The PDK used here is ASAP7 with modified .lib files: the timing, capacitance and power values were changed, while the .lef, .gds and wire RC files are unchanged. All results below are for the modified .lib, and differ from what the original PDK gives.

File: src/rtl/alu_mc_if.sv
// Operand/result handshake bundle for alu_mc_unit.
// master = control unit side, slave = ALU side.
interface alu_mc_if #(
  parameter int WIDTH = 16
);
  logic             in_valid;
  logic             in_ready;
  logic [5:0]       opcode;
  logic [WIDTH-1:0] a;
  logic [WIDTH-1:0] b;
  logic             out_valid;
  logic             out_ready;
  logic [WIDTH-1:0] result;
  logic             zf;
  logic             cf;
  logic             nf;
  logic             of;
  logic             err;

  modport master (
    output in_valid, opcode, a, b, out_ready,
    input  in_ready, out_valid, result, zf, cf, nf, of, err
  );

  modport slave (
    input  in_valid, opcode, a, b, out_ready,
    output in_ready, out_valid, result, zf, cf, nf, of, err
  );
endinterface

File: src/rtl/alu_mc_unit.sv
// Multi-cycle ALU: registered single-cycle ops, iterative shift-add MUL and
// restoring DIV/MOD, valid/ready handshakes on both sides.
module alu_mc_unit #(
  parameter  int WIDTH = 16,
  localparam int SHW   = $clog2(WIDTH)
) (
  input  logic     clk,
  input  logic     rst,
  alu_mc_if.slave  bus
);
  typedef enum logic [1:0] {S_IDLE, S_BUSY, S_DONE} state_e;

  typedef enum logic [5:0] {
    OP_ADD = 6'b001001, OP_SUB = 6'b001010, OP_LSR = 6'b001011,
    OP_LSL = 6'b001100, OP_ROR = 6'b001101, OP_ROL = 6'b001110,
    OP_MOV = 6'b001111, OP_MUL = 6'b010000, OP_DIV = 6'b010001,
    OP_MOD = 6'b010010, OP_AND = 6'b010011, OP_OR  = 6'b010100,
    OP_XOR = 6'b010101, OP_NEG = 6'b010110, OP_CMP = 6'b010111,
    OP_MAX = 6'b011000, OP_INC = 6'b011001, OP_DEC = 6'b011010
  } op_e;

  localparam logic [WIDTH-1:0] ONE  = WIDTH'(1);
  localparam logic [WIDTH-1:0] MINV = {1'b1, {(WIDTH-1){1'b0}}};
  localparam logic [WIDTH:0]   WVAL = (WIDTH+1)'(WIDTH);
  localparam logic [SHW-1:0]   LAST = SHW'(WIDTH-1);

  state_e state, state_n;

  logic [WIDTH-1:0] ia, ib;
  logic             accept, long_op;
  logic [WIDTH-1:0] opa, opb, acc, lo;
  logic [5:0]       opc;
  logic [SHW-1:0]   cnt;

  assign ia = bus.a;
  assign ib = bus.b;

  always_comb begin
    accept  = bus.in_valid && (state == S_IDLE);
    long_op = (bus.opcode == OP_MUL) ||
              (((bus.opcode == OP_DIV) || (bus.opcode == OP_MOD)) && (ib != '0));
  end

  always_ff @(posedge clk or posedge rst) begin
    if (rst) state <= S_IDLE;
    else     state <= state_n;
  end

  always_comb begin
    state_n = state;
    unique case (state)
      S_IDLE: if (accept) state_n = long_op ? S_BUSY : S_DONE;
      S_BUSY: if (cnt == LAST) state_n = S_DONE;
      S_DONE: if (bus.out_ready) state_n = S_IDLE;
      default: state_n = S_IDLE;
    endcase
  end

  always_comb begin
    bus.in_ready  = (state == S_IDLE);
    bus.out_valid = (state == S_DONE);
  end

  // Single-cycle results, computed straight from the accept-cycle operands.
  logic [WIDTH-1:0]   s_res;
  logic               s_cf, s_nf, s_of, s_err;
  logic [WIDTH:0]     sum;
  logic [2*WIDTH-1:0] ext;
  logic [SHW-1:0]     rs;

  always_comb begin
    s_res = '0;
    s_cf  = 1'b0;
    s_nf  = 1'b0;
    s_of  = 1'b0;
    s_err = 1'b0;
    sum   = '0;
    ext   = '0;
    rs    = SHW'(ib % WIDTH);
    case (bus.opcode)
      OP_ADD: begin
        sum   = {1'b0, ia} + {1'b0, ib};
        s_res = sum[WIDTH-1:0];
        s_cf  = sum[WIDTH];
        s_nf  = s_res[WIDTH-1];
        s_of  = (ia[WIDTH-1] == ib[WIDTH-1]) && (s_res[WIDTH-1] != ia[WIDTH-1]);
      end
      OP_SUB: begin
        sum   = {1'b0, ia} - {1'b0, ib};
        s_res = sum[WIDTH-1:0];
        s_cf  = ~sum[WIDTH];
        s_nf  = s_res[WIDTH-1];
        s_of  = (ia[WIDTH-1] != ib[WIDTH-1]) && (s_res[WIDTH-1] != ia[WIDTH-1]);
      end
      // The extra half of ext catches the last bit shifted out, including s==WIDTH.
      OP_LSR: begin
        ext   = {ia, {WIDTH{1'b0}}} >> ib;
        s_res = ext[2*WIDTH-1:WIDTH];
        s_cf  = ({1'b0, ib} > WVAL) ? 1'b0 : ext[WIDTH-1];
      end
      OP_LSL: begin
        ext   = {{WIDTH{1'b0}}, ia} << ib;
        s_res = ext[WIDTH-1:0];
        s_cf  = ({1'b0, ib} > WVAL) ? 1'b0 : ext[WIDTH];
      end
      OP_ROR: begin
        ext   = {ia, ia} >> rs;
        s_res = ext[WIDTH-1:0];
        s_cf  = (rs != '0) && s_res[WIDTH-1];
      end
      OP_ROL: begin
        ext   = {ia, ia} << rs;
        s_res = ext[2*WIDTH-1:WIDTH];
        s_cf  = (rs != '0) && s_res[0];
      end
      OP_MOV: s_res = ia;
      OP_MUL: s_res = '0;
      OP_DIV: begin s_res = '1; s_err = 1'b1; end
      OP_MOD: begin s_res = ia; s_err = 1'b1; end
      OP_AND: s_res = ia & ib;
      OP_OR:  s_res = ia | ib;
      OP_XOR: s_res = ia ^ ib;
      OP_NEG: begin
        s_res = ~ia + ONE;
        s_nf  = s_res[WIDTH-1];
        s_of  = (ia == MINV);
      end
      OP_CMP: begin
        s_res = {{(WIDTH-1){1'b0}}, ia != ib};
        s_nf  = ia < ib;
      end
      OP_MAX: s_res = (ia > ib) ? ia : ib;
      OP_INC: begin
        sum   = {1'b0, ia} + {1'b0, ONE};
        s_res = sum[WIDTH-1:0];
        s_cf  = sum[WIDTH];
      end
      OP_DEC: begin
        sum   = {1'b0, ia} - {1'b0, ONE};
        s_res = sum[WIDTH-1:0];
        s_cf  = (ia != '0);
        s_nf  = s_res[WIDTH-1];
      end
      default: s_err = 1'b1;
    endcase
  end

  // acc/lo: product high/low for MUL, remainder/dividend-quotient for DIV/MOD.
  logic [WIDTH:0]   it_sum, it_dif;
  logic [WIDTH-1:0] acc_n, lo_n, fin_res;
  logic             ge;

  always_comb begin
    it_sum = '0;
    it_dif = '0;
    ge     = 1'b0;
    if (opc == OP_MUL) begin
      it_sum = {1'b0, acc} + (lo[0] ? {1'b0, opa} : '0);
      acc_n  = it_sum[WIDTH:1];
      lo_n   = {it_sum[0], lo[WIDTH-1:1]};
    end else begin
      it_sum = {acc, lo[WIDTH-1]};
      it_dif = it_sum - {1'b0, opb};
      ge     = ~it_dif[WIDTH];
      acc_n  = ge ? it_dif[WIDTH-1:0] : it_sum[WIDTH-1:0];
      lo_n   = {lo[WIDTH-2:0], ge};
    end
    fin_res = (opc == OP_MOD) ? acc_n : lo_n;
  end

  always_ff @(posedge clk or posedge rst) begin
    if (rst) begin
      opa <= '0;  opb <= '0;  opc <= '0;
      acc <= '0;  lo  <= '0;  cnt <= '0;
      bus.result <= '0;
      bus.zf <= 1'b0;  bus.cf <= 1'b0;  bus.nf <= 1'b0;
      bus.of <= 1'b0;  bus.err <= 1'b0;
    end else if (accept) begin
      opa <= ia;
      opb <= ib;
      opc <= bus.opcode;
      acc <= '0;
      lo  <= (bus.opcode == OP_MUL) ? ib : ia;
      cnt <= '0;
      if (!long_op) begin
        bus.result <= s_res;
        bus.zf     <= (s_res == '0);
        bus.cf     <= s_cf;
        bus.nf     <= s_nf;
        bus.of     <= s_of;
        bus.err    <= s_err;
      end
    end else if (state == S_BUSY) begin
      acc <= acc_n;
      lo  <= lo_n;
      cnt <= cnt + SHW'(1);
      if (cnt == LAST) begin
        bus.result <= fin_res;
        bus.zf     <= (fin_res == '0);
        bus.cf     <= (opc == OP_MUL) && (acc_n != '0);
        bus.nf     <= 1'b0;
        bus.of     <= (opc == OP_MUL) && (acc_n != '0);
        bus.err    <= 1'b0;
      end
    end
  end
endmodule

File: src/flat_wrapper.sv
// flat-port wrapper written by rule: the top's interface ports become plain ports
module alu_mc_unit_flat 
#(
  parameter  int WIDTH = 16,
  localparam int SHW   = $clog2(WIDTH)
)
  (clk, rst, bus_in_valid, bus_opcode, bus_a, bus_b, bus_out_ready, bus_in_ready, bus_out_valid, bus_result, bus_zf, bus_cf, bus_nf, bus_of, bus_err);
  alu_mc_if #(.WIDTH(WIDTH)) bus_i ();
  input  logic clk;
  input  logic rst;
  input wire logic [$bits(bus_i.in_valid)-1:0] bus_in_valid;
  input wire logic [$bits(bus_i.opcode)-1:0] bus_opcode;
  input wire logic [$bits(bus_i.a)-1:0] bus_a;
  input wire logic [$bits(bus_i.b)-1:0] bus_b;
  input wire logic [$bits(bus_i.out_ready)-1:0] bus_out_ready;
  output wire logic [$bits(bus_i.in_ready)-1:0] bus_in_ready;
  output wire logic [$bits(bus_i.out_valid)-1:0] bus_out_valid;
  output wire logic [$bits(bus_i.result)-1:0] bus_result;
  output wire logic [$bits(bus_i.zf)-1:0] bus_zf;
  output wire logic [$bits(bus_i.cf)-1:0] bus_cf;
  output wire logic [$bits(bus_i.nf)-1:0] bus_nf;
  output wire logic [$bits(bus_i.of)-1:0] bus_of;
  output wire logic [$bits(bus_i.err)-1:0] bus_err;
  assign bus_i.in_valid = bus_in_valid;
  assign bus_i.opcode = bus_opcode;
  assign bus_i.a = bus_a;
  assign bus_i.b = bus_b;
  assign bus_i.out_ready = bus_out_ready;
  assign bus_in_ready = bus_i.in_ready;
  assign bus_out_valid = bus_i.out_valid;
  assign bus_result = bus_i.result;
  assign bus_zf = bus_i.zf;
  assign bus_cf = bus_i.cf;
  assign bus_nf = bus_i.nf;
  assign bus_of = bus_i.of;
  assign bus_err = bus_i.err;
  alu_mc_unit #(.WIDTH(WIDTH)) u_core (.clk(clk), .rst(rst), .bus(bus_i));
endmodule
File: config.mk
export PLATFORM = asap7
export DESIGN_NAME = alu_mc_unit_flat
export DESIGN_NICKNAME = d
export VERILOG_FILES = /design/src/rtl/alu_mc_if.sv /design/src/rtl/alu_mc_unit.sv /design/src/flat_wrapper.sv
export SDC_FILE = /design/constraint.sdc
export NUM_CORES = 1
export LEC_CHECK = 0
export BC_NLDM_LIB_FILES = /design/modified/asap7sc7p5t_AO_RVT_FF_nldm_211120.lib /design/modified/asap7sc7p5t_INVBUF_RVT_FF_nldm_220122.lib /design/modified/asap7sc7p5t_OA_RVT_FF_nldm_211120.lib /design/modified/asap7sc7p5t_SIMPLE_RVT_FF_nldm_211120.lib /design/modified/asap7sc7p5t_SEQ_RVT_FF_nldm_220123.lib
export BUFFER_PORTS_ARGS = -buffer_cell BUFx2_ASAP7_75t_R
export CORE_MARGIN = 1
export CORE_UTILIZATION = 30
export CORNER = BC
export CTS_BUF_LIST = BUFx4_ASAP7_75t_R BUFx8_ASAP7_75t_R BUFx16f_ASAP7_75t_R
export DETAILED_ROUTE_END_ITERATION = 12
export PLACE_DENSITY_LB_ADDON = 0.08
export SLEW_MARGIN = 20
export SYNTH_ARGS = -nofsm -noshare
export SYNTH_HDL_FRONTEND = slang
export SYNTH_SLANG_ARGS = --single-unit
File: constraint.sdc
# times in ps, capacitances in fF
create_clock -name clk -period 390 [get_ports clk]
set_input_delay 0 -clock clk [delete_from_list [all_inputs] [get_ports clk]]
set_output_delay 0 -clock clk [all_outputs]
set_load 3 [all_outputs]
File: asap7_excerpts/config.mk
# Some lines of asap7/config.mk
# The design's config.mk overrides what is set with ?=.
export DONT_USE_CELLS          = *x1p*_ASAP7* *xp*_ASAP7*
export DONT_USE_CELLS          += SDF* ICG*
export MIN_ROUTING_LAYER       ?= M2
export MIN_CLK_ROUTING_LAYER   ?= M4
export MAX_ROUTING_LAYER       ?= M7
File: asap7_excerpts/tech.lef
# Some lines of asap7/lef/asap7_tech_1x_201209.lef
LAYER M2
  TYPE ROUTING ;
  DIRECTION HORIZONTAL ;
  WIDTH 0.018 ;
  PITCH 0.045 0.036 ;
END M2
LAYER M3
  TYPE ROUTING ;
  DIRECTION VERTICAL ;
  PITCH 0.036 ;
  WIDTH 0.018 ;
END M3
LAYER M4
  TYPE ROUTING ;
  DIRECTION HORIZONTAL ;
  PITCH 0.048 ;
  WIDTH 0.024 ;
END M4
LAYER M5
  TYPE ROUTING ;
  DIRECTION VERTICAL ;
  PITCH 0.048 ;
  WIDTH 0.024 ;
END M5
LAYER M6
  TYPE ROUTING ;
  DIRECTION HORIZONTAL ;
  PITCH 0.064 ;
  WIDTH 0.032 ;
END M6
LAYER M7
  TYPE ROUTING ;
  DIRECTION VERTICAL ;
  PITCH 0.064 ;
  WIDTH 0.032 ;
  TYPE ROUTING ;
  DIRECTION VERTICAL ;
END M7
# Some lines of asap7/lef/asap7sc7p5t_28_R_1x_220121a.lef
SITE asap7sc7p5t
  CLASS CORE ;
  SIZE 0.054 BY 0.270 ;
END asap7sc7p5t
File: asap7_excerpts/setRC.tcl
# Some lines of asap7/setRC.tcl
# kohm/um and fF/um, for estimates until the routed wires are extracted.
set_layer_rc -layer M2 -resistance 4.62311E-02 -capacitance 1.84542E-01
set_layer_rc -layer M3 -resistance 3.63251E-02 -capacitance 1.53955E-01
set_layer_rc -layer M4 -resistance 2.03083E-02 -capacitance 1.89434E-01
set_layer_rc -layer M5 -resistance 1.93005E-02 -capacitance 1.71593E-01
set_layer_rc -layer M6 -resistance 1.18619E-02 -capacitance 1.76146E-01
set_layer_rc -layer M7 -resistance 1.25311E-02 -capacitance 1.47030E-01
set_wire_rc -signal -resistance 3.23151E-02 -capacitance 1.73323E-01
set_wire_rc -clock -resistance 5.13971E-02 -capacitance 1.44549E-01
File: asap7_excerpts/modified/cells.lib
/* modified .lib (not the original values) */
/* An excerpt, not the whole library; the values are the modified ones that the flow read. Cells:
   for some kinds of gate, the type with the most instances after synthesis of the first run. It
   also covers part of the worst setup path after layout of the first run. Some of that path's arcs
   have their delay table, with only the index points near the path's slews and loads. Where several
   tables fit an arc's edges, the slowest sets its delay; tables that set no delay on this path are
   left out. The other tables are samples, cut to their first index points. Units and nominal
   conditions, the same in each file, are given once. Everything else is left out. */
/* /design/modified/asap7sc7p5t_AO_RVT_FF_nldm_211120.lib (modified) */
library (asap7sc7p5t_AO_RVT_FF_nldm_211120) {
  delay_model : table_lookup;
  capacitive_load_unit (1,ff);
  leakage_power_unit : "1pW";
  time_unit : "1ps";
  voltage_unit : "1V";
  input_threshold_pct_fall : 50;
  input_threshold_pct_rise : 50;
  nom_voltage : 0.77;
  output_threshold_pct_fall : 50;
  output_threshold_pct_rise : 50;
  slew_lower_threshold_pct_fall : 10;
  slew_lower_threshold_pct_rise : 10;
  slew_upper_threshold_pct_fall : 90;
  slew_upper_threshold_pct_rise : 90;
  lu_table_template (delay_template_7x7_x1) {
    variable_1 : input_net_transition;
    variable_2 : total_output_net_capacitance;
  }
  power_lut_template (power_template_7x7_x1) {
    variable_1 : input_transition_time;
    variable_2 : total_output_net_capacitance;
  }
  cell (AO21x1_ASAP7_75t_R) {
    area : 0.08748;
    leakage_power () {
      value : 63.1516;
    }
    pin (Y) {
      direction : output;
      function : "(A1 * A2) + (B)";
      internal_power () {
        related_pin : "B";
        when : "(!A1 * !A2)";
        rise_power (power_template_7x7_x1) {
          index_1 ("5, 10");
          index_2 ("0.72, 1.44, 2.88");
          values ( \
            "0.135774, 0.142161, 0.1477", \
            "0.129254, 0.13451, 0.140244" \
          );
        }
      }
    }
    pin (A1) {
      direction : input;
      capacitance : 0.589008;
    }
    pin (A2) {
      direction : input;
      capacitance : 0.602464;
    }
    pin (B) {
      direction : input;
      capacitance : 0.60274;
    }
  }
  cell (AO221x1_ASAP7_75t_R) {
    area : 0.1458;
    pin (Y) {
      direction : output;
      function : "(A1 * A2) + (B1 * B2) + (C)";
      timing () {
        related_pin : "A2";
        timing_sense : positive_unate;
        timing_type : combinational;
        when : "(A1 * B1 * !B2 * !C)";
        cell_fall (delay_template_7x7_x1) {
          index_1 ("20, 40");
          index_2 ("1.44, 2.88");
          values ( \
            "25.9888, 30.1587", \
            "28.7896, 33.0453" \
          );
        }
      }
    }
    pin (A1) {
      direction : input;
      capacitance : 0.498178;
    }
    pin (A2) {
      direction : input;
      capacitance : 0.465701;
    }
    pin (B1) {
      direction : input;
      capacitance : 0.541913;
    }
    pin (B2) {
      direction : input;
      capacitance : 0.510707;
    }
    pin (C) {
      direction : input;
      capacitance : 0.507691;
    }
  }
}
/* /design/modified/asap7sc7p5t_INVBUF_RVT_FF_nldm_220122.lib (modified) */
library (asap7sc7p5t_INVBUF_RVT_FF_nldm_211120) {
  lu_table_template (delay_template_7x7_x1) {
    variable_1 : input_net_transition;
    variable_2 : total_output_net_capacitance;
  }
  cell (BUFx2_ASAP7_75t_R) {
    area : 0.0729;
    leakage_power () {
      value : 107.853;
    }
    pin (Y) {
      direction : output;
      function : "A";
      timing () {
        related_pin : "A";
        timing_sense : positive_unate;
        timing_type : combinational;
        cell_rise (delay_template_7x7_x1) {
          index_1 ("5, 10");
          index_2 ("1.44, 2.88");
          values ( \
            "9.88141, 11.6623", \
            "11.0687, 12.8451" \
          );
        }
      }
    }
    pin (A) {
      direction : input;
      capacitance : 0.559731;
    }
  }
  cell (INVx1_ASAP7_75t_R) {
    area : 0.04374;
    leakage_power () {
      value : 35.8778;
    }
    pin (Y) {
      direction : output;
      function : "!A";
      timing () {
        related_pin : "A";
        timing_sense : negative_unate;
        timing_type : combinational;
        cell_rise (delay_template_7x7_x1) {
          index_1 ("5, 10");
          index_2 ("0.72, 1.44");
          values ( \
            "4.42733, 6.11076", \
            "5.68724, 7.54427" \
          );
        }
      }
    }
    pin (A) {
      direction : input;
      capacitance : 0.799948;
    }
  }
}
/* /design/modified/asap7sc7p5t_OA_RVT_FF_nldm_211120.lib (modified) */
library (asap7sc7p5t_OA_RVT_FF_nldm_211120) {
  lu_table_template (delay_template_7x7_x1) {
    variable_1 : input_net_transition;
    variable_2 : total_output_net_capacitance;
  }
  power_lut_template (power_template_7x7_x1) {
    variable_1 : input_transition_time;
    variable_2 : total_output_net_capacitance;
  }
  cell (OA21x2_ASAP7_75t_R) {
    area : 0.10206;
    leakage_power () {
      value : 139.704;
    }
    pin (Y) {
      direction : output;
      function : "(A1 * B) + (A2 * B)";
      internal_power () {
        related_pin : "B";
        when : "(!A1 * A2)";
        rise_power (power_template_7x7_x1) {
          index_1 ("5, 10, 20");
          index_2 ("1.44, 2.88, 5.76");
          values ( \
            "0.210045, 0.219765, 0.230597", \
            "0.204337, 0.213413, 0.22482", \
            "0.199737, 0.206231, 0.210231" \
          );
        }
      }
    }
    pin (A1) {
      direction : input;
      capacitance : 0.735845;
    }
    pin (A2) {
      direction : input;
      capacitance : 0.771703;
    }
    pin (B) {
      direction : input;
      capacitance : 0.757222;
    }
  }
  cell (OA22x2_ASAP7_75t_R) {
    area : 0.1458;
    pin (Y) {
      direction : output;
      function : "(A1 * B1) + (A1 * B2) + (A2 * B1) + (A2 * B2)";
      timing () {
        related_pin : "B1";
        timing_sense : positive_unate;
        timing_type : combinational;
        when : "(A1 * !A2 * !B2)";
        cell_rise (delay_template_7x7_x1) {
          index_1 ("5, 10");
          index_2 ("1.44, 2.88, 5.76");
          values ( \
            "11.2967, 13.0046, 15.9465", \
            "11.9684, 13.6859, 16.6183" \
          );
        }
      }
    }
    pin (A1) {
      direction : input;
      capacitance : 0.726869;
    }
    pin (A2) {
      direction : input;
      capacitance : 0.773013;
    }
    pin (B1) {
      direction : input;
      capacitance : 0.670212;
    }
    pin (B2) {
      direction : input;
      capacitance : 0.735665;
    }
  }
}
/* /design/modified/asap7sc7p5t_SIMPLE_RVT_FF_nldm_211120.lib (modified) */
library (asap7sc7p5t_SIMPLE_RVT_FF_nldm_250407) {
  lu_table_template (delay_template_7x7) {
    variable_1 : input_net_transition;
    variable_2 : total_output_net_capacitance;
  }
  cell (AND2x2_ASAP7_75t_R) {
    area : 0.08748;
    cell_leakage_power : 117.892;
    leakage_power () {
      value : 117.892;
    }
    pin (Y) {
      direction : output;
      function : "(A * B)";
      timing () {
        related_pin : "A";
        timing_sense : positive_unate;
        timing_type : combinational;
        cell_rise (delay_template_7x7) {
          index_1 ("5, 10, 20");
          index_2 ("1.44, 2.88, 5.76");
          values ( \
            "13.9268, 16.3115, 20.4251", \
            "14.8564, 17.2388, 21.347", \
            "16.5154, 18.9104, 23.0308" \
          );
        }
      }
    }
    pin (A) {
      direction : input;
      capacitance : 0.63339;
    }
    pin (B) {
      direction : input;
      capacitance : 0.646252;
    }
  }
  cell (FAx1_ASAP7_75t_R) {
    area : 0.20412;
    pin (CON) {
      direction : output;
      function : "(!A * !B) + (!A * !CI) + (!B * !CI)";
      timing () {
        related_pin : "B";
        timing_sense : negative_unate;
        timing_type : combinational;
        when : "(A * !CI)";
        cell_fall (delay_template_7x7) {
          index_1 ("5, 10, 20");
          index_2 ("2.88, 5.76");
          values ( \
            "16.6602, 25.8042", \
            "17.8071, 26.9776", \
            "20.1581, 29.3688" \
          );
        }
      }
    }
    pin (SN) {
      direction : output;
      function : "(A * B * !CI) + (A * !B * CI) + (!A * B * CI) + (!A * !B * !CI)";
    }
    pin (A) {
      direction : input;
      capacitance : 1.79809;
    }
    pin (B) {
      direction : input;
      capacitance : 1.97294;
    }
    pin (CI) {
      direction : input;
      capacitance : 1.45314;
    }
  }
  cell (MAJx2_ASAP7_75t_R) {
    area : 0.13122;
    cell_leakage_power : 119.145;
    leakage_power () {
      value : 119.145;
    }
    pin (Y) {
      direction : output;
      function : "(A * B) + (A * C) + (B * C)";
    }
    pin (A) {
      direction : input;
      capacitance : 0.580878;
    }
    pin (B) {
      direction : input;
      capacitance : 1.10062;
    }
    pin (C) {
      direction : input;
      capacitance : 0.947813;
    }
  }
  cell (NAND2x1_ASAP7_75t_R) {
    area : 0.08748;
    cell_leakage_power : 90.5483;
    leakage_power () {
      value : 90.5483;
    }
    pin (Y) {
      direction : output;
      function : "(!A) + (!B)";
      timing () {
        related_pin : "A";
        timing_sense : negative_unate;
        timing_type : combinational;
        cell_rise (delay_template_7x7) {
          index_1 ("5, 10, 20");
          index_2 ("0.72, 1.44");
          values ( \
            "6.5917, 8.29362", \
            "7.98488, 9.69697", \
            "10.4502, 12.4873" \
          );
        }
      }
    }
    pin (A) {
      direction : input;
      capacitance : 1.17609;
    }
    pin (B) {
      direction : input;
      capacitance : 1.1778;
    }
  }
  cell (NOR2x1_ASAP7_75t_R) {
    area : 0.08748;
    cell_leakage_power : 47.7078;
    leakage_power () {
      value : 47.7078;
    }
    pin (Y) {
      direction : output;
      function : "(!A * !B)";
      timing () {
        related_pin : "A";
        timing_sense : negative_unate;
        timing_type : combinational;
        cell_rise (delay_template_7x7) {
          index_1 ("5, 10");
          index_2 ("0.72, 1.44, 2.88");
          values ( \
            "5.56019, 7.10824, 10.136", \
            "6.55892, 8.15638, 11.1993" \
          );
        }
      }
    }
    pin (A) {
      direction : input;
      capacitance : 1.20928;
    }
    pin (B) {
      direction : input;
      capacitance : 1.22565;
    }
  }
  cell (OR3x1_ASAP7_75t_R) {
    area : 0.08748;
    cell_leakage_power : 98.289;
    leakage_power () {
      value : 98.289;
    }
    pin (Y) {
      direction : output;
      function : "(A) + (B) + (C)";
    }
    pin (A) {
      direction : input;
      capacitance : 0.53603;
    }
    pin (B) {
      direction : input;
      capacitance : 0.502813;
    }
    pin (C) {
      direction : input;
      capacitance : 0.52994;
    }
  }
  cell (OR5x1_ASAP7_75t_R) {
    area : 0.11664;
    pin (Y) {
      direction : output;
      function : "(A) + (B) + (C) + (D) + (E)";
      timing () {
        related_pin : "B";
        timing_sense : positive_unate;
        timing_type : combinational;
        cell_fall (delay_template_7x7) {
          index_1 ("5, 10, 20");
          index_2 ("1.44, 2.88");
          values ( \
            "17.555, 20.4874", \
            "18.095, 21.0328", \
            "19.2766, 22.2063" \
          );
        }
      }
    }
    pin (A) {
      direction : input;
      capacitance : 0.465219;
    }
    pin (B) {
      direction : input;
      capacitance : 0.428432;
    }
    pin (C) {
      direction : input;
      capacitance : 0.426789;
    }
    pin (D) {
      direction : input;
      capacitance : 0.427122;
    }
    pin (E) {
      direction : input;
      capacitance : 0.460552;
    }
  }
  cell (TIEHIx1_ASAP7_75t_R) {
    area : 0.04374;
    cell_leakage_power : 1.32321;
    leakage_power () {
      value : 1.32321;
    }
    pin (H) {
      direction : output;
      function : "1";
    }
  }
  cell (XNOR2x2_ASAP7_75t_R) {
    area : 0.16038;
    cell_leakage_power : 145.103;
    leakage_power () {
      value : 145.103;
    }
    pin (Y) {
      direction : output;
      function : "(A * B) + (!A * !B)";
      timing () {
        related_pin : "B";
        timing_sense : negative_unate;
        timing_type : combinational;
        when : "!A";
        cell_fall (delay_template_7x7) {
          index_1 ("5, 10");
          index_2 ("1.44, 2.88");
          values ( \
            "14.736, 16.2928", \
            "15.4561, 17.0098" \
          );
        }
      }
    }
    pin (A) {
      direction : input;
      capacitance : 1.30951;
    }
    pin (B) {
      direction : input;
      capacitance : 1.22735;
    }
  }
}
/* /design/modified/asap7sc7p5t_SEQ_RVT_FF_nldm_220123.lib (modified) */
library (asap7sc7p5t_SEQ_RVT_FF_nldm_220123) {
  lu_table_template (delay_template_7x7) {
    variable_1 : input_net_transition;
    variable_2 : total_output_net_capacitance;
  }
  power_lut_template (passive_power_template_7x1) {
    variable_1 : input_transition_time;
  }
  cell (DFFASRHQNx1_ASAP7_75t_R) {
    area : 0.37908;
    leakage_power () {
      value : 265.033;
    }
    pin (QN) {
      direction : output;
      function : "IQN";
      timing () {
        related_pin : "CLK";
        timing_sense : non_unate;
        timing_type : rising_edge;
        cell_rise (delay_template_7x7) {
          index_1 ("5, 10, 20");
          index_2 ("1.44, 2.88, 5.76");
          values ( \
            "37.6425, 43.064, 52.0646", \
            "39.0609, 44.4851, 53.4837", \
            "41.5796, 47.0032, 56.0047" \
          );
        }
      }
    }
    pin (CLK) {
      direction : input;
      capacitance : 0.568562;
      internal_power () {
        when : "(!D * !RESETN * !SETN * !QN)";
        rise_power (passive_power_template_7x1) {
          index_1 ("5, 10");
          values ( \
            "0.391365, 0.385702" \
          );
        }
      }
    }
    pin (D) {
      direction : input;
      capacitance : 0.704475;
    }
    pin (RESETN) {
      direction : input;
      capacitance : 0.907287;
    }
    pin (SETN) {
      direction : input;
      capacitance : 1.31584;
    }
    ff (IQN,IQNN) {
      clear : "!SETN";
      clocked_on : "CLK";
      next_state : "!D";
      preset : "!RESETN";
    }
  }
}
# results with the modified .lib
Cells and area after synthesis of the first run, for the excerpt's cell types
Instances and area: AO21x1 (count 208, area 18.196 µm²); NAND2x1 (count 150, area 13.122 µm²); BUFx2 (count 150, area 10.935 µm²); INVx1 (count 147, area 6.430 µm²); OA21x2 (count 146, area 14.901 µm²); AND2x2 (count 126, area 11.022 µm²); DFFASRHQNx1 (count 97, area 36.771 µm²); OR3x1 (count 79, area 6.911 µm²); XNOR2x2 (count 78, area 12.510 µm²); NOR2x1 (count 68, area 5.949 µm²); AO221x1 (count 52, area 7.582 µm²); MAJx2 (count 31, area 4.068 µm²); OR5x1 (count 15, area 1.750 µm²); OA22x2 (count 12, area 1.750 µm²); FAx1 (count 7, area 1.429 µm²); TIEHIx1 (count 1, area 0.044 µm²); other types (35) (count 571, area 68.599 µm²); total (count 1938, area 221.966 µm²).

Cell delays on the worst setup path of the routed design of the first run
Extracted parasitics: loads include the wires, and delays are computed at the effective capacitance, not at the whole load.

Path kind: flip-flop to flip-flop. Launch clock arrival: 35.2 ps.

Arc by arc: DFFASRHQNx1 (timing arc CLK->QN, edges rise->rise, input wire delay 0.0 ps, input transition 12.7 ps, load capacitance 5.13 fF, cell delay 51.9 ps); OR2x2 (timing arc B->Y, edges rise->rise, input wire delay 0.6 ps, input transition 38.9 ps, load capacitance 2.01 fF, cell delay 12.8 ps); FAx1 (timing arc B->CON, edges rise->fall, input wire delay 0.0 ps, input transition 5.9 ps, load capacitance 3.83 fF, cell delay 19.8 ps); FAx1 (timing arc CI->CON, edges fall->rise, input wire delay 0.3 ps, input transition 38.1 ps, load capacitance 5.14 fF, cell delay 37.0 ps); AOI221x1 (timing arc B1->Y, edges rise->fall, input wire delay 0.5 ps, input transition 60.2 ps, load capacitance 0.63 fF, cell delay 20.1 ps); AO221x1 (timing arc A2->Y, edges fall->fall, input wire delay 0.1 ps, input transition 23.8 ps, load capacitance 2.68 fF, cell delay 30.1 ps); AO31x2 (timing arc A3->Y, edges fall->fall, input wire delay 0.1 ps, input transition 18.5 ps, load capacitance 4.41 fF, cell delay 21.4 ps); AO31x2 (timing arc A2->Y, edges fall->fall, input wire delay 1.1 ps, input transition 15.3 ps, load capacitance 2.40 fF, cell delay 17.3 ps); AO32x1 (timing arc A3->Y, edges fall->fall, input wire delay 0.2 ps, input transition 9.3 ps, load capacitance 6.61 fF, cell delay 37.6 ps); AOI21x1 (timing arc A2->Y, edges fall->rise, input wire delay 0.7 ps, input transition 37.5 ps, load capacitance 0.75 fF, cell delay 12.7 ps); OA21x2 (timing arc A1->Y, edges rise->rise, input wire delay 0.0 ps, input transition 14.3 ps, load capacitance 0.81 fF, cell delay 11.6 ps); OA22x2 (timing arc B1->Y, edges rise->rise, input wire delay 0.1 ps, input transition 5.1 ps, load capacitance 1.40 fF, cell delay 11.2 ps); XNOR2x2 (timing arc B->Y, edges rise->fall, input wire delay 0.1 ps, input transition 6.3 ps, load capacitance 0.78 fF, cell delay 14.2 ps); AO21x1 (timing arc A2->Y, edges fall->fall, input wire delay 0.1 ps, input transition 4.1 ps, load capacitance 1.24 fF, cell delay 14.5 ps); OR5x1 (timing arc B->Y, edges fall->fall, input wire delay 0.1 ps, input transition 9.9 ps, load capacitance 2.61 fF, cell delay 20.2 ps); AO32x1 (timing arc B2->Y, edges fall->fall, input wire delay 0.7 ps, input transition 12.9 ps, load capacitance 0.86 fF, cell delay 23.3 ps).

Arrival time: 395.5 ps. Required time: 424.0 ps. Path slack: 28.4 ps.

# results with the modified .lib
==> metrics.cfg, run 1 <==
[critical_path]
path_delay_family=compound AO/OA/AOI/OAI gates
critical-path-max-stage-delay_ps=52
cp.depth=15
ff2ff_setup_slack_ps=28
startpoint_type=flip-flop
ff2ff_path_depth=15
crit_chain=OR2x2, FAx1, FAx1, AOI221x1, AO221x1, AO31x2, AO31x2, AO32x1, AOI21x1, OA21x2, OA22x2, XNOR2x2, AO21x1, OR5x1, AO32x1
crit_end=u_core.bus.cf
startpoint=u_core.lo[0]
crit_arrival_ps=396
end_kind=flip-flop
timing.rr.start=u_core.lo[0]
rr_endpoint=u_core.bus.cf
slowest_stage=DFFASRHQNx1
critical_path_required_ps=424
path_buf_inv=0
critPathMaxFanout=6
path_class=flip-flop to flip-flop

[power_and_ir_drop]
leakagePower_nw=163
power_density_nw_per_um2=9540
ir_drop_uv=6230
power.total_mw=2.24

[yosys]
synth.avg_cell_area_um2=0.115
yosys.area_share.adder_pct=2.48
ys_types=51
netlist_top_cells_area=DFFASRHQNx1 17%, AO21x1 8.2%, OA21x2 6.7%
yosys.area.top_type_share_pct=16.6
synth-main-ff-cell=DFFASRHQNx1
synth_cells=1938
async_flop_share_pct=100
ys_ff_latch=97
synthSimpleGateAreaFrac_pct=27.2
synth_compound_area_share_pct=36.8
synthXorXnorAreaFrac_pct=7.44
synth_comb_area_leader=compound AO/OA/AOI/OAI gates
ys_seq_area_share_pct=16.6
syn_area_um2=222
yosys_warnings=1
synth_area_leader_cell=DFFASRHQNx1

[grt]
grt_pass1_wl_um=12100
grt_overflow=0
grt_pass1_vias=16940
grt_use_total_pct=11.9
grt_max_degree=68

[layout]
layout.nets=2070
final_core_util_pct=32.0
final_cell_count_no_fill=2277
drive_above_1_share_pct=36.8
finalInstanceArea_um2=235
nFillCells=3734
area_growth_pct=5.78
antenna_cells=0

[placed_design]
dp.final_hpwl_um=6750
portBuffers=64
pre_cts_slack_ps=28.3
gp_congestion=0.613
place_inst=2214
place_area_um2=228

[sta]
holdWs_ps=5.14
postLayoutSetupSlackWorst_ps=28.4
finClkSkew_ps=3.98
finalWorstPathRequiredPeriod_ps=362
rsz0062_at_grt=no
timing.final.crit_share_pct=92.7
slew_headroom_pct=53.0
tightest_slew_ps=150
fmaxAchievable_ghz=2.77
drv_slew=0
hold_viol=0
finalSetupViolations=0
fin_setup_tns_ps=0

[drt]
post_drt_wl_per_cell_um=3.86
vias_per_cell=8.93
drc=0
drtPass1Iterations=4
totalWireLength_um=8790
ant_nets=0
drt_iter0_drc=591
num_vias=20334

[clock_network]
clkTransAtPathRegs_ps=17
cts_buffers=9
cts_root_buf=BUFx8
cts_tree=built
postCtsSetupRepairBufs=0
cts_resized=0
cts_sinks=97
cts_buffer_depth=2
cts.htree.levels=3
worstSkewPairLatency_ps=38

[hold_path]
min_from=bus_a[10]
hold_class=input port to flip-flop

[floorplan]
die_x_um=29.2
start_util_pct=30.3
dieHeight_um=29.2
core_area_um2=733
die_area_um2=853
rows=100
pin_count=65

[run_status]
status=completed

[job]
cap_violations=0

[report_power, final]
part	internal [mW]	total [mW]	switching, mW
Clock	0.187	0.373	0.186
Sequential	0.498	0.609	0.111
Combinational	0.646	1.26	0.610
[state kept, by name, summed over array words and instances (netlist names)]
name,cells
u_core.opc,6
u_core.bus.result,16
u_core.state,2
u_core.acc,16
u_core.opb,16
u_core.bus.zf,1
u_core.bus.nf,1
u_core.cnt,4
u_core.bus.of,1
u_core.opa,16
u_core.lo,16
u_core.bus.err,1
u_core.bus.cf,1
[layout make-up]
| type | instances | area, µm² | share of cell area (%) |
|---|---|---|---|
| multi-input combinational | 1502 | 164 | 69.9 |
| sequential | 97 | 36.8 | 15.7 |
| timing repair buffer | 155 | 12.1 | 5.16 |
| tap | 251 | 7.32 | 3.12 |
| inverter | 159 | 7.17 | 3.06 |
| tie | 97 | 4.24 | 1.81 |
| clock buffer | 9 | 1.57 | 0.671 |
| clock inverter | 7 | 1.39 | 0.590 |
[synth_stat cells, types with 21 or more instances]
master       count
AND2x2         126
AND3x1          76
AND4x1          41
AO21x1         208
AO221x1         52
AO22x1          33
AO32x1          30
AOI21x1         34
BUFx2          150
BUFx3           21
DFFASRHQNx1     97
INVx1          147
MAJx2           31
NAND2x1        150
NOR2x1          68
OA211x2         77
OA21x2         146
OAI21x1         45
OR2x2           33
OR3x1           79
OR4x1           32
XNOR2x2         78
XOR2x2          25
[tightest hold or removal path: stages]
cell    delay, ps
BUFx2           8
BUFx2          12
BUFx3          18
OA21x2         13
[routing by layer]
| metal | vias up | GRT usage [%] | routed length [µm] |
|---|---|---|---|
| M6 | 0 | 0 | 0 |
| M1 | 7059 | - | - |
| M2 | 12033 | 28.6 | 3660 |
| M3 | 1137 | 25.7 | 4510 |
| M7 | - | 0 | 0 |
| M4 | 105 | 1.67 | 526 |
| M5 | 0 | 1.34 | 102 |
[worst min path at each step]
stage	endpoint	slack [ps]	depth (start not counted)
2_1_floorplan	u_core.state[1]	7	2
3_3_place_gp	u_core.state[1]	17	3
3_5_place_dp	u_core.state[1]	17	3
4_1_cts	u_core.opa[2]	0.3	4
5_1_grt	u_core.opa[10]	3	4
6_report	u_core.opa[10]	5	4
[logic make-up after synthesis]
group,Yosys count
buffers and inverters,338
and+or+nand+nor,652
xor gates and xnor gates,103
other,1
AOI/OAI and AO/OA,709
DFF,97
adders and majority gates,38
[what timing repair did]
action                     4_1_cts  5_1_grt
hold buffers                    47        0
setup endpoints to repair        0        0
hold endpoints to repair        65        0
[placed cells by master, fill, tap and decap left out, types with 11 or more instances in the layout]
| cell | Yosys | layout |
|---|---|---|
| OR2x2 | 33 | 33 |
| OR3x1 | 79 | 79 |
| TIEHIx1 | 1 | 97 |
| NAND2x1 | 150 | 149 |
| OA21x2 | 146 | 146 |
| OR5x1 | 15 | 15 |
| OA211x2 | 77 | 77 |
| BUFx3 | 21 | 41 |
| AO32x1 | 30 | 30 |
| AO22x1 | 33 | 33 |
| AOI221x1 | 13 | 13 |
| AND2x2 | 126 | 126 |
| INVx2 | 10 | 11 |
| AND4x1 | 41 | 41 |
| XOR2x2 | 25 | 25 |
| AO221x1 | 52 | 52 |
| XNOR2x2 | 78 | 78 |
| AND5x1 | 13 | 13 |
| AOI211x1 | 15 | 15 |
| OAI21x1 | 45 | 45 |
| OR4x1 | 32 | 32 |
| NOR2x1 | 68 | 68 |
| AO21x1 | 208 | 208 |
| BUFx2 | 150 | 111 |
| INVx1 | 147 | 146 |
| DFFASRHQNx1 | 97 | 97 |
| OAI22x1 | 13 | 13 |
| AOI21x1 | 34 | 34 |
| AND3x1 | 76 | 75 |
| MAJx2 | 31 | 31 |
| OA22x2 | 12 | 12 |
Power figures use the tool's default switching activity.
==> inputs of run 2 (changes only) <==
==> constraint.sdc (replaced) <==
# times in ps, capacitances in fF
create_clock -name clk -period 390 [get_ports clk]
set_input_delay 19.5 -clock clk [delete_from_list [all_inputs] [get_ports clk]]
set_output_delay 19.5 -clock clk [all_outputs]
set_load 3 [all_outputs]
# results with the modified .lib
==> metrics.cfg, run 2 (same netlist as run 1, synthesis figures left out) <==
[layout]
drive_above_1_share_pct=36.1
layout_commonest_cell=AO21x1
area_growth_pct=4.91
finalInstanceArea_um2=233
antenna_cells=0
layout.nets=2046
layout_common_cells=208 x AO21x1, 149 x NAND2x1, 146 x INVx1, 146 x OA21x2, 126 x AND2x2

[critical_path]
critical-path-max-stage-delay_ps=52
ff2ff_path_depth=15
critical_path_required_ps=424
crit_chain=OR2x2, FAx1, FAx1, AOI221x1, AO221x1, AO31x2, AO31x2, AO32x1, AOI21x1, OA21x2, OA22x2, XNOR2x2, AO21x1, OR5x1, AO32x1
crit_arrival_ps=397
startpoint_type=flip-flop
path_buf_inv=0
end_kind=flip-flop
rr_endpoint=u_core.bus.cf
path_class=flip-flop to flip-flop
timing.rr.start=u_core.lo[0]
critPathMaxFanout=6
ff2ff_setup_slack_ps=27
slowest_stage=DFFASRHQNx1
path_delay_family=compound AO/OA/AOI/OAI gates

[hold_path]
whs_endpoint=u_core.opc[5]
holdPathStages=3
min_from=bus_opcode[5]
hold_class=input port to flip-flop

[clock_network]
postCtsSetupRepairBufs=0
cts.htree.levels=3
cts_buffers=9
cts_buffer_depth=2
cts_tree=built
cts_sinks=97
clkTransAtPathRegs_ps=15
worstSkewPairLatency_ps=38
cts_root_buf=BUFx8

[floorplan]
pin_count=65
die_x_um=29.2
rows=100
dieHeight_um=29.2
die_area_um2=853
core_area_um2=733
start_util_pct=30.3

[drt]
ant_nets=0
totalWireLength_um=8860
post_drt_wl_per_cell_um=3.93
drtPass1Iterations=5
num_vias=20303
drt_iter0_drc=562
vias_per_cell=9.01
drc=0

[grt]
grt_pass1_wl_um=12100
grt_use_total_pct=12.0
grt_max_degree=52
grt_pass1_vias=16681
grt_overflow=0

[sta]
slew_headroom_pct=30.8
tightest_slew_ps=221
timing.final.crit_share_pct=93.0
fmaxAchievable_ghz=2.76
finClkSkew_ps=4.97
hold_viol=0
rsz0062_at_grt=no
finalSetupViolations=0
drv_slew=0
fin_setup_tns_ps=0
finalWorstPathRequiredPeriod_ps=363
postLayoutSetupSlackWorst_ps=27.1

[placed_design]
pre_cts_slack_ps=28.4
portBuffers=64
dp.final_hpwl_um=6930
place_area_um2=230
gp_congestion=0.625

[power_and_ir_drop]
power_density_nw_per_um2=9550
ir_drop_uv=6530
power.total_mw=2.22
leakagePower_nw=163

[run_status]
status=completed

[job]
cap_violations=0

run 2: worst max-delay path by stage:
stage | from | endpoint | slack [ps] | depth (start not counted)
detailed placement | u_core.lo[0] | u_core.bus.cf | 28 | 15
floorplan | u_core.lo[0] | u_core.bus.cf | 7 | 20
CTS | u_core.lo[0] | u_core.bus.cf | 29 | 15
global route | u_core.lo[0] | u_core.bus.cf | 17 | 15
finish | u_core.lo[0] | u_core.bus.cf | 27 | 15
global placement | u_core.lo[0] | u_core.bus.cf | 31 | 15
run 2: where the power goes:
group	leakage (nW)	switching, mW	internal (mW)
clock	2.35	0.180	0.185
combinational	145	0.612	0.636
sequential	15.3	0.112	0.498
total	163	0.905	1.32
run 2: tightest hold or removal path: cells and delay by family:
family | cells | cell delay (ps)
AO/OA/AOI/OAI | 1 | 12
buffers and inverters | 2 | 22
run 2: layer usage:
layer / vias to the layer above / GRT usage [%] / part of all wire, % / wire length (µm)
M5: 0 / 1.34 / 1.1 / 100
M3: 1196 / 25.8 / 51 / 4530
M7: - / 0 / 0 / 0
M6: 0 / 0 / 0 / 0
M4: 80 / 2.12 / 6.9 / 609
M2: 12015 / 28.6 / 41 / 3620
M1: 7012 / - / - / -
run 2: layout make-up:
class	instances	area, µm²
clock inverters	7	0.948
tie cells	97	4.24
well taps	251	7.32
flip-flops and latches	97	36.8
repair buffers	131	10.6
multi-input cells	1502	164
clock buffers	9	1.57
inverters	159	7.17
fillers	3748	501
run 2: stage by stage:
stage	utilization [%]	cells	hold slack, ps
2_1_floorplan	-	2034	26.3
3_5_place_dp	31.3	2231	35.3
6_report	31.8	2253	5.73
4_1_cts	31.7	2252	0.749
3_3_place_gp	31.3	2231	34.7
5_1_grt	31.8	2253	2.81
run 2: repair_timing:
item	4_1_cts	5_1_grt
resized for setup	0	0
endpoints found under the setup margin	0	0
hold buffers	5	1
hold endpoints to repair	5	1
==> inputs of run 3 (changes only) <==
--- a/config.mk
+++ b/config.mk
@@ -13,6 +13,7 @@
 export CTS_BUF_LIST = BUFx4_ASAP7_75t_R BUFx8_ASAP7_75t_R BUFx16f_ASAP7_75t_R
 export DETAILED_ROUTE_END_ITERATION = 12
 export PLACE_DENSITY_LB_ADDON = 0.08
+export RECOVER_POWER = 25
 export SLEW_MARGIN = 20
 export SYNTH_ARGS = -nofsm -noshare
 export SYNTH_HDL_FRONTEND = slang
# results with the modified .lib
==> metrics.cfg, run 3 (same netlist as run 1, synthesis figures left out) <==
[layout]
area_growth_pct=4.86
antenna_cells=0
layout_commonest_cell=AO21x1
final_cell_count_no_fill=2253
drive_above_1_share_pct=36.0
layout.nets=2046
finalInstanceArea_um2=233
layout_common_cells=208 x AO21x1, 149 x NAND2x1, 147 x INVx1
nFillCells=3750

[sta]
rsz0062_at_grt=no
fmaxAchievable_ghz=2.76
drv_slew=52
fin_setup_tns_ps=0
timing.final.crit_share_pct=93.0
finalSetupViolations=0
hold_viol=0
slew_headroom_pct=-13.8
tightest_slew_ps=364
finClkSkew_ps=4.97
finalWorstPathRequiredPeriod_ps=363

[drt]
m3_length_um=4530
ant_nets=0
vias_per_cell=9.01
wl_m4_um=604
drtPass1Iterations=5
drc=0
drt_iter0_drc=562
num_vias=20305
m2_length_um=3630
post_drt_wl_per_cell_um=3.93
totalWireLength_um=8860

[clock_network]
cts_tree=built
cts.htree.levels=3
worstSkewPairLatency_ps=38
clkTransAtPathRegs_ps=15
cts_resized=0
cts_buffers=9
cts_sinks=97
cts_root_buf=BUFx8
cts_buffer_depth=2

[critical_path]
ff2ff_setup_slack_ps=27
slowest_stage=DFFASRHQNx1
rr_endpoint=u_core.bus.cf
ff2ff_path_depth=15
crit_arrival_ps=397
path_class=flip-flop to flip-flop
end_kind=flip-flop
crit_chain=OR2x2, FAx1, FAx1, AOI221x1, AO221x1, AO31x2, AO31x2, AO32x1, AOI21x1, OA21x2, OA22x2, XNOR2x2, AO21x1, OR5x1, AO32x1
timing.rr.start=u_core.lo[0]
critical_path_required_ps=424
path_delay_family=compound AO/OA/AOI/OAI gates
path_buf_inv=0
critPathMaxFanout=6
startpoint_type=flip-flop
startpoint=u_core.lo[0]
critical-path-max-stage-delay_ps=52

[floorplan]
start_util_pct=30.3
core_area_um2=733
rows=100
die_area_um2=853
dieHeight_um=29.2
die_x_um=29.2
pin_count=65

[placed_design]
portBuffers=64
dp.final_hpwl_um=6930
place_area_um2=230
place_inst=2231
gp_congestion=0.625

[run_status]
violations=capacitance limit, slew limit
status=finished with violations

[grt]
grt_pass1_wl_um=12100
grt_use_total_pct=12.0
grt_overflow=0
grt_max_degree=52
grt_pass1_vias=16681

[power_and_ir_drop]
clockPowerShare_pct=16.4
leakagePower_nw=162
power.switching_mw=0.905
ir_drop_uv=6540
seqPwrFrac_pct=27.5
switching_share_pct=40.7
power_density_nw_per_um2=9550
p_int_mw=1.32
power.total_mw=2.22
combPwrFrac_pct=56.1

[hold_path]
min_from=bus_opcode[5]
holdPathStages=3
hold_class=input port to flip-flop
whs_endpoint=u_core.opc[5]

[job]
cap_violations=1

==> run 3: worst max path at each step <==
stage | slack (ps) | cells past startpoint | end
final | 27 | 15 | u_core.bus.cf
after global routing | 17 | 15 | u_core.bus.cf
after CTS | 29 | 15 | u_core.bus.cf
after detailed placement | 28 | 15 | u_core.bus.cf
after global placement | 31 | 15 | u_core.bus.cf
after floorplan | 7 | 20 | u_core.bus.cf
==> run 3: worst reg2reg max path: stages, from the launching register on <==
cell and delay, ps:
DFFASRHQNx1 52, OR2x2 13, FAx1 20, FAx1 38, AOI221x1 21, AO221x1 30, AO31x2 21, AO31x2 18
AO32x1 38, AOI21x1 13, OA21x2 12, OA22x2 11, XNOR2x2 14, AO21x1 15, OR5x1 21, AO32x1 24
==> run 3: layer usage <==
layer  up-vias  global-route usage, %  part of all wire [%]
M7           -                      0                     0
M6           0                      0                     0
M5           0                   1.34                   1.1
M4          78                   2.12                   6.8
M3        1192                   25.8                    51
M2       12023                   28.6                    41
M1        7012                      -                     -
==> run 3: power groups by stage <==
stage	logic (mW)	registers [mW]	clock network [mW]
floorplan	1.10	0.578	0
global placement	1.24	0.619	0
global route	1.29	0.618	0.383
finish	1.25	0.611	0.365
detailed placement	1.24	0.619	0
CTS	1.24	0.611	0.371
==> run 3: stage by stage <==
stage / hold slack [ps] / setup WS [ps] / util (%)
final: 5.73 / 27.1 / 31.7
after floorplan: 26.3 / 6.93 / -
after detailed placement: 35.3 / 28.4 / 31.3
after global routing: 2.81 / 17.2 / 31.7
after global placement: 34.7 / 31.4 / 31.3
after CTS: 0.749 / 28.5 / 31.7
==> run 3: timing repair <==
action / CTS / global route
endpoints found under the setup margin: 0 / 0
setup buffers: 0 / 0
hold buffers: 5 / 1
endpoints found under the hold margin: 5 / 1
==> run 3: layout make-up <==
| cell class | count | area [µm²] | area share [%] |
|---|---|---|---|
| inverter | 159 | 7.16 | 3.08 |
| timing repair buffer | 131 | 10.5 | 4.52 |
| multi-input combinational | 1502 | 164 | 70.6 |
| tie | 97 | 4.24 | 1.82 |
| clock inverter | 7 | 0.948 | 0.407 |
| sequential | 97 | 36.8 | 15.8 |
| clock buffer | 9 | 1.57 | 0.677 |
| tap | 251 | 7.32 | 3.14 |
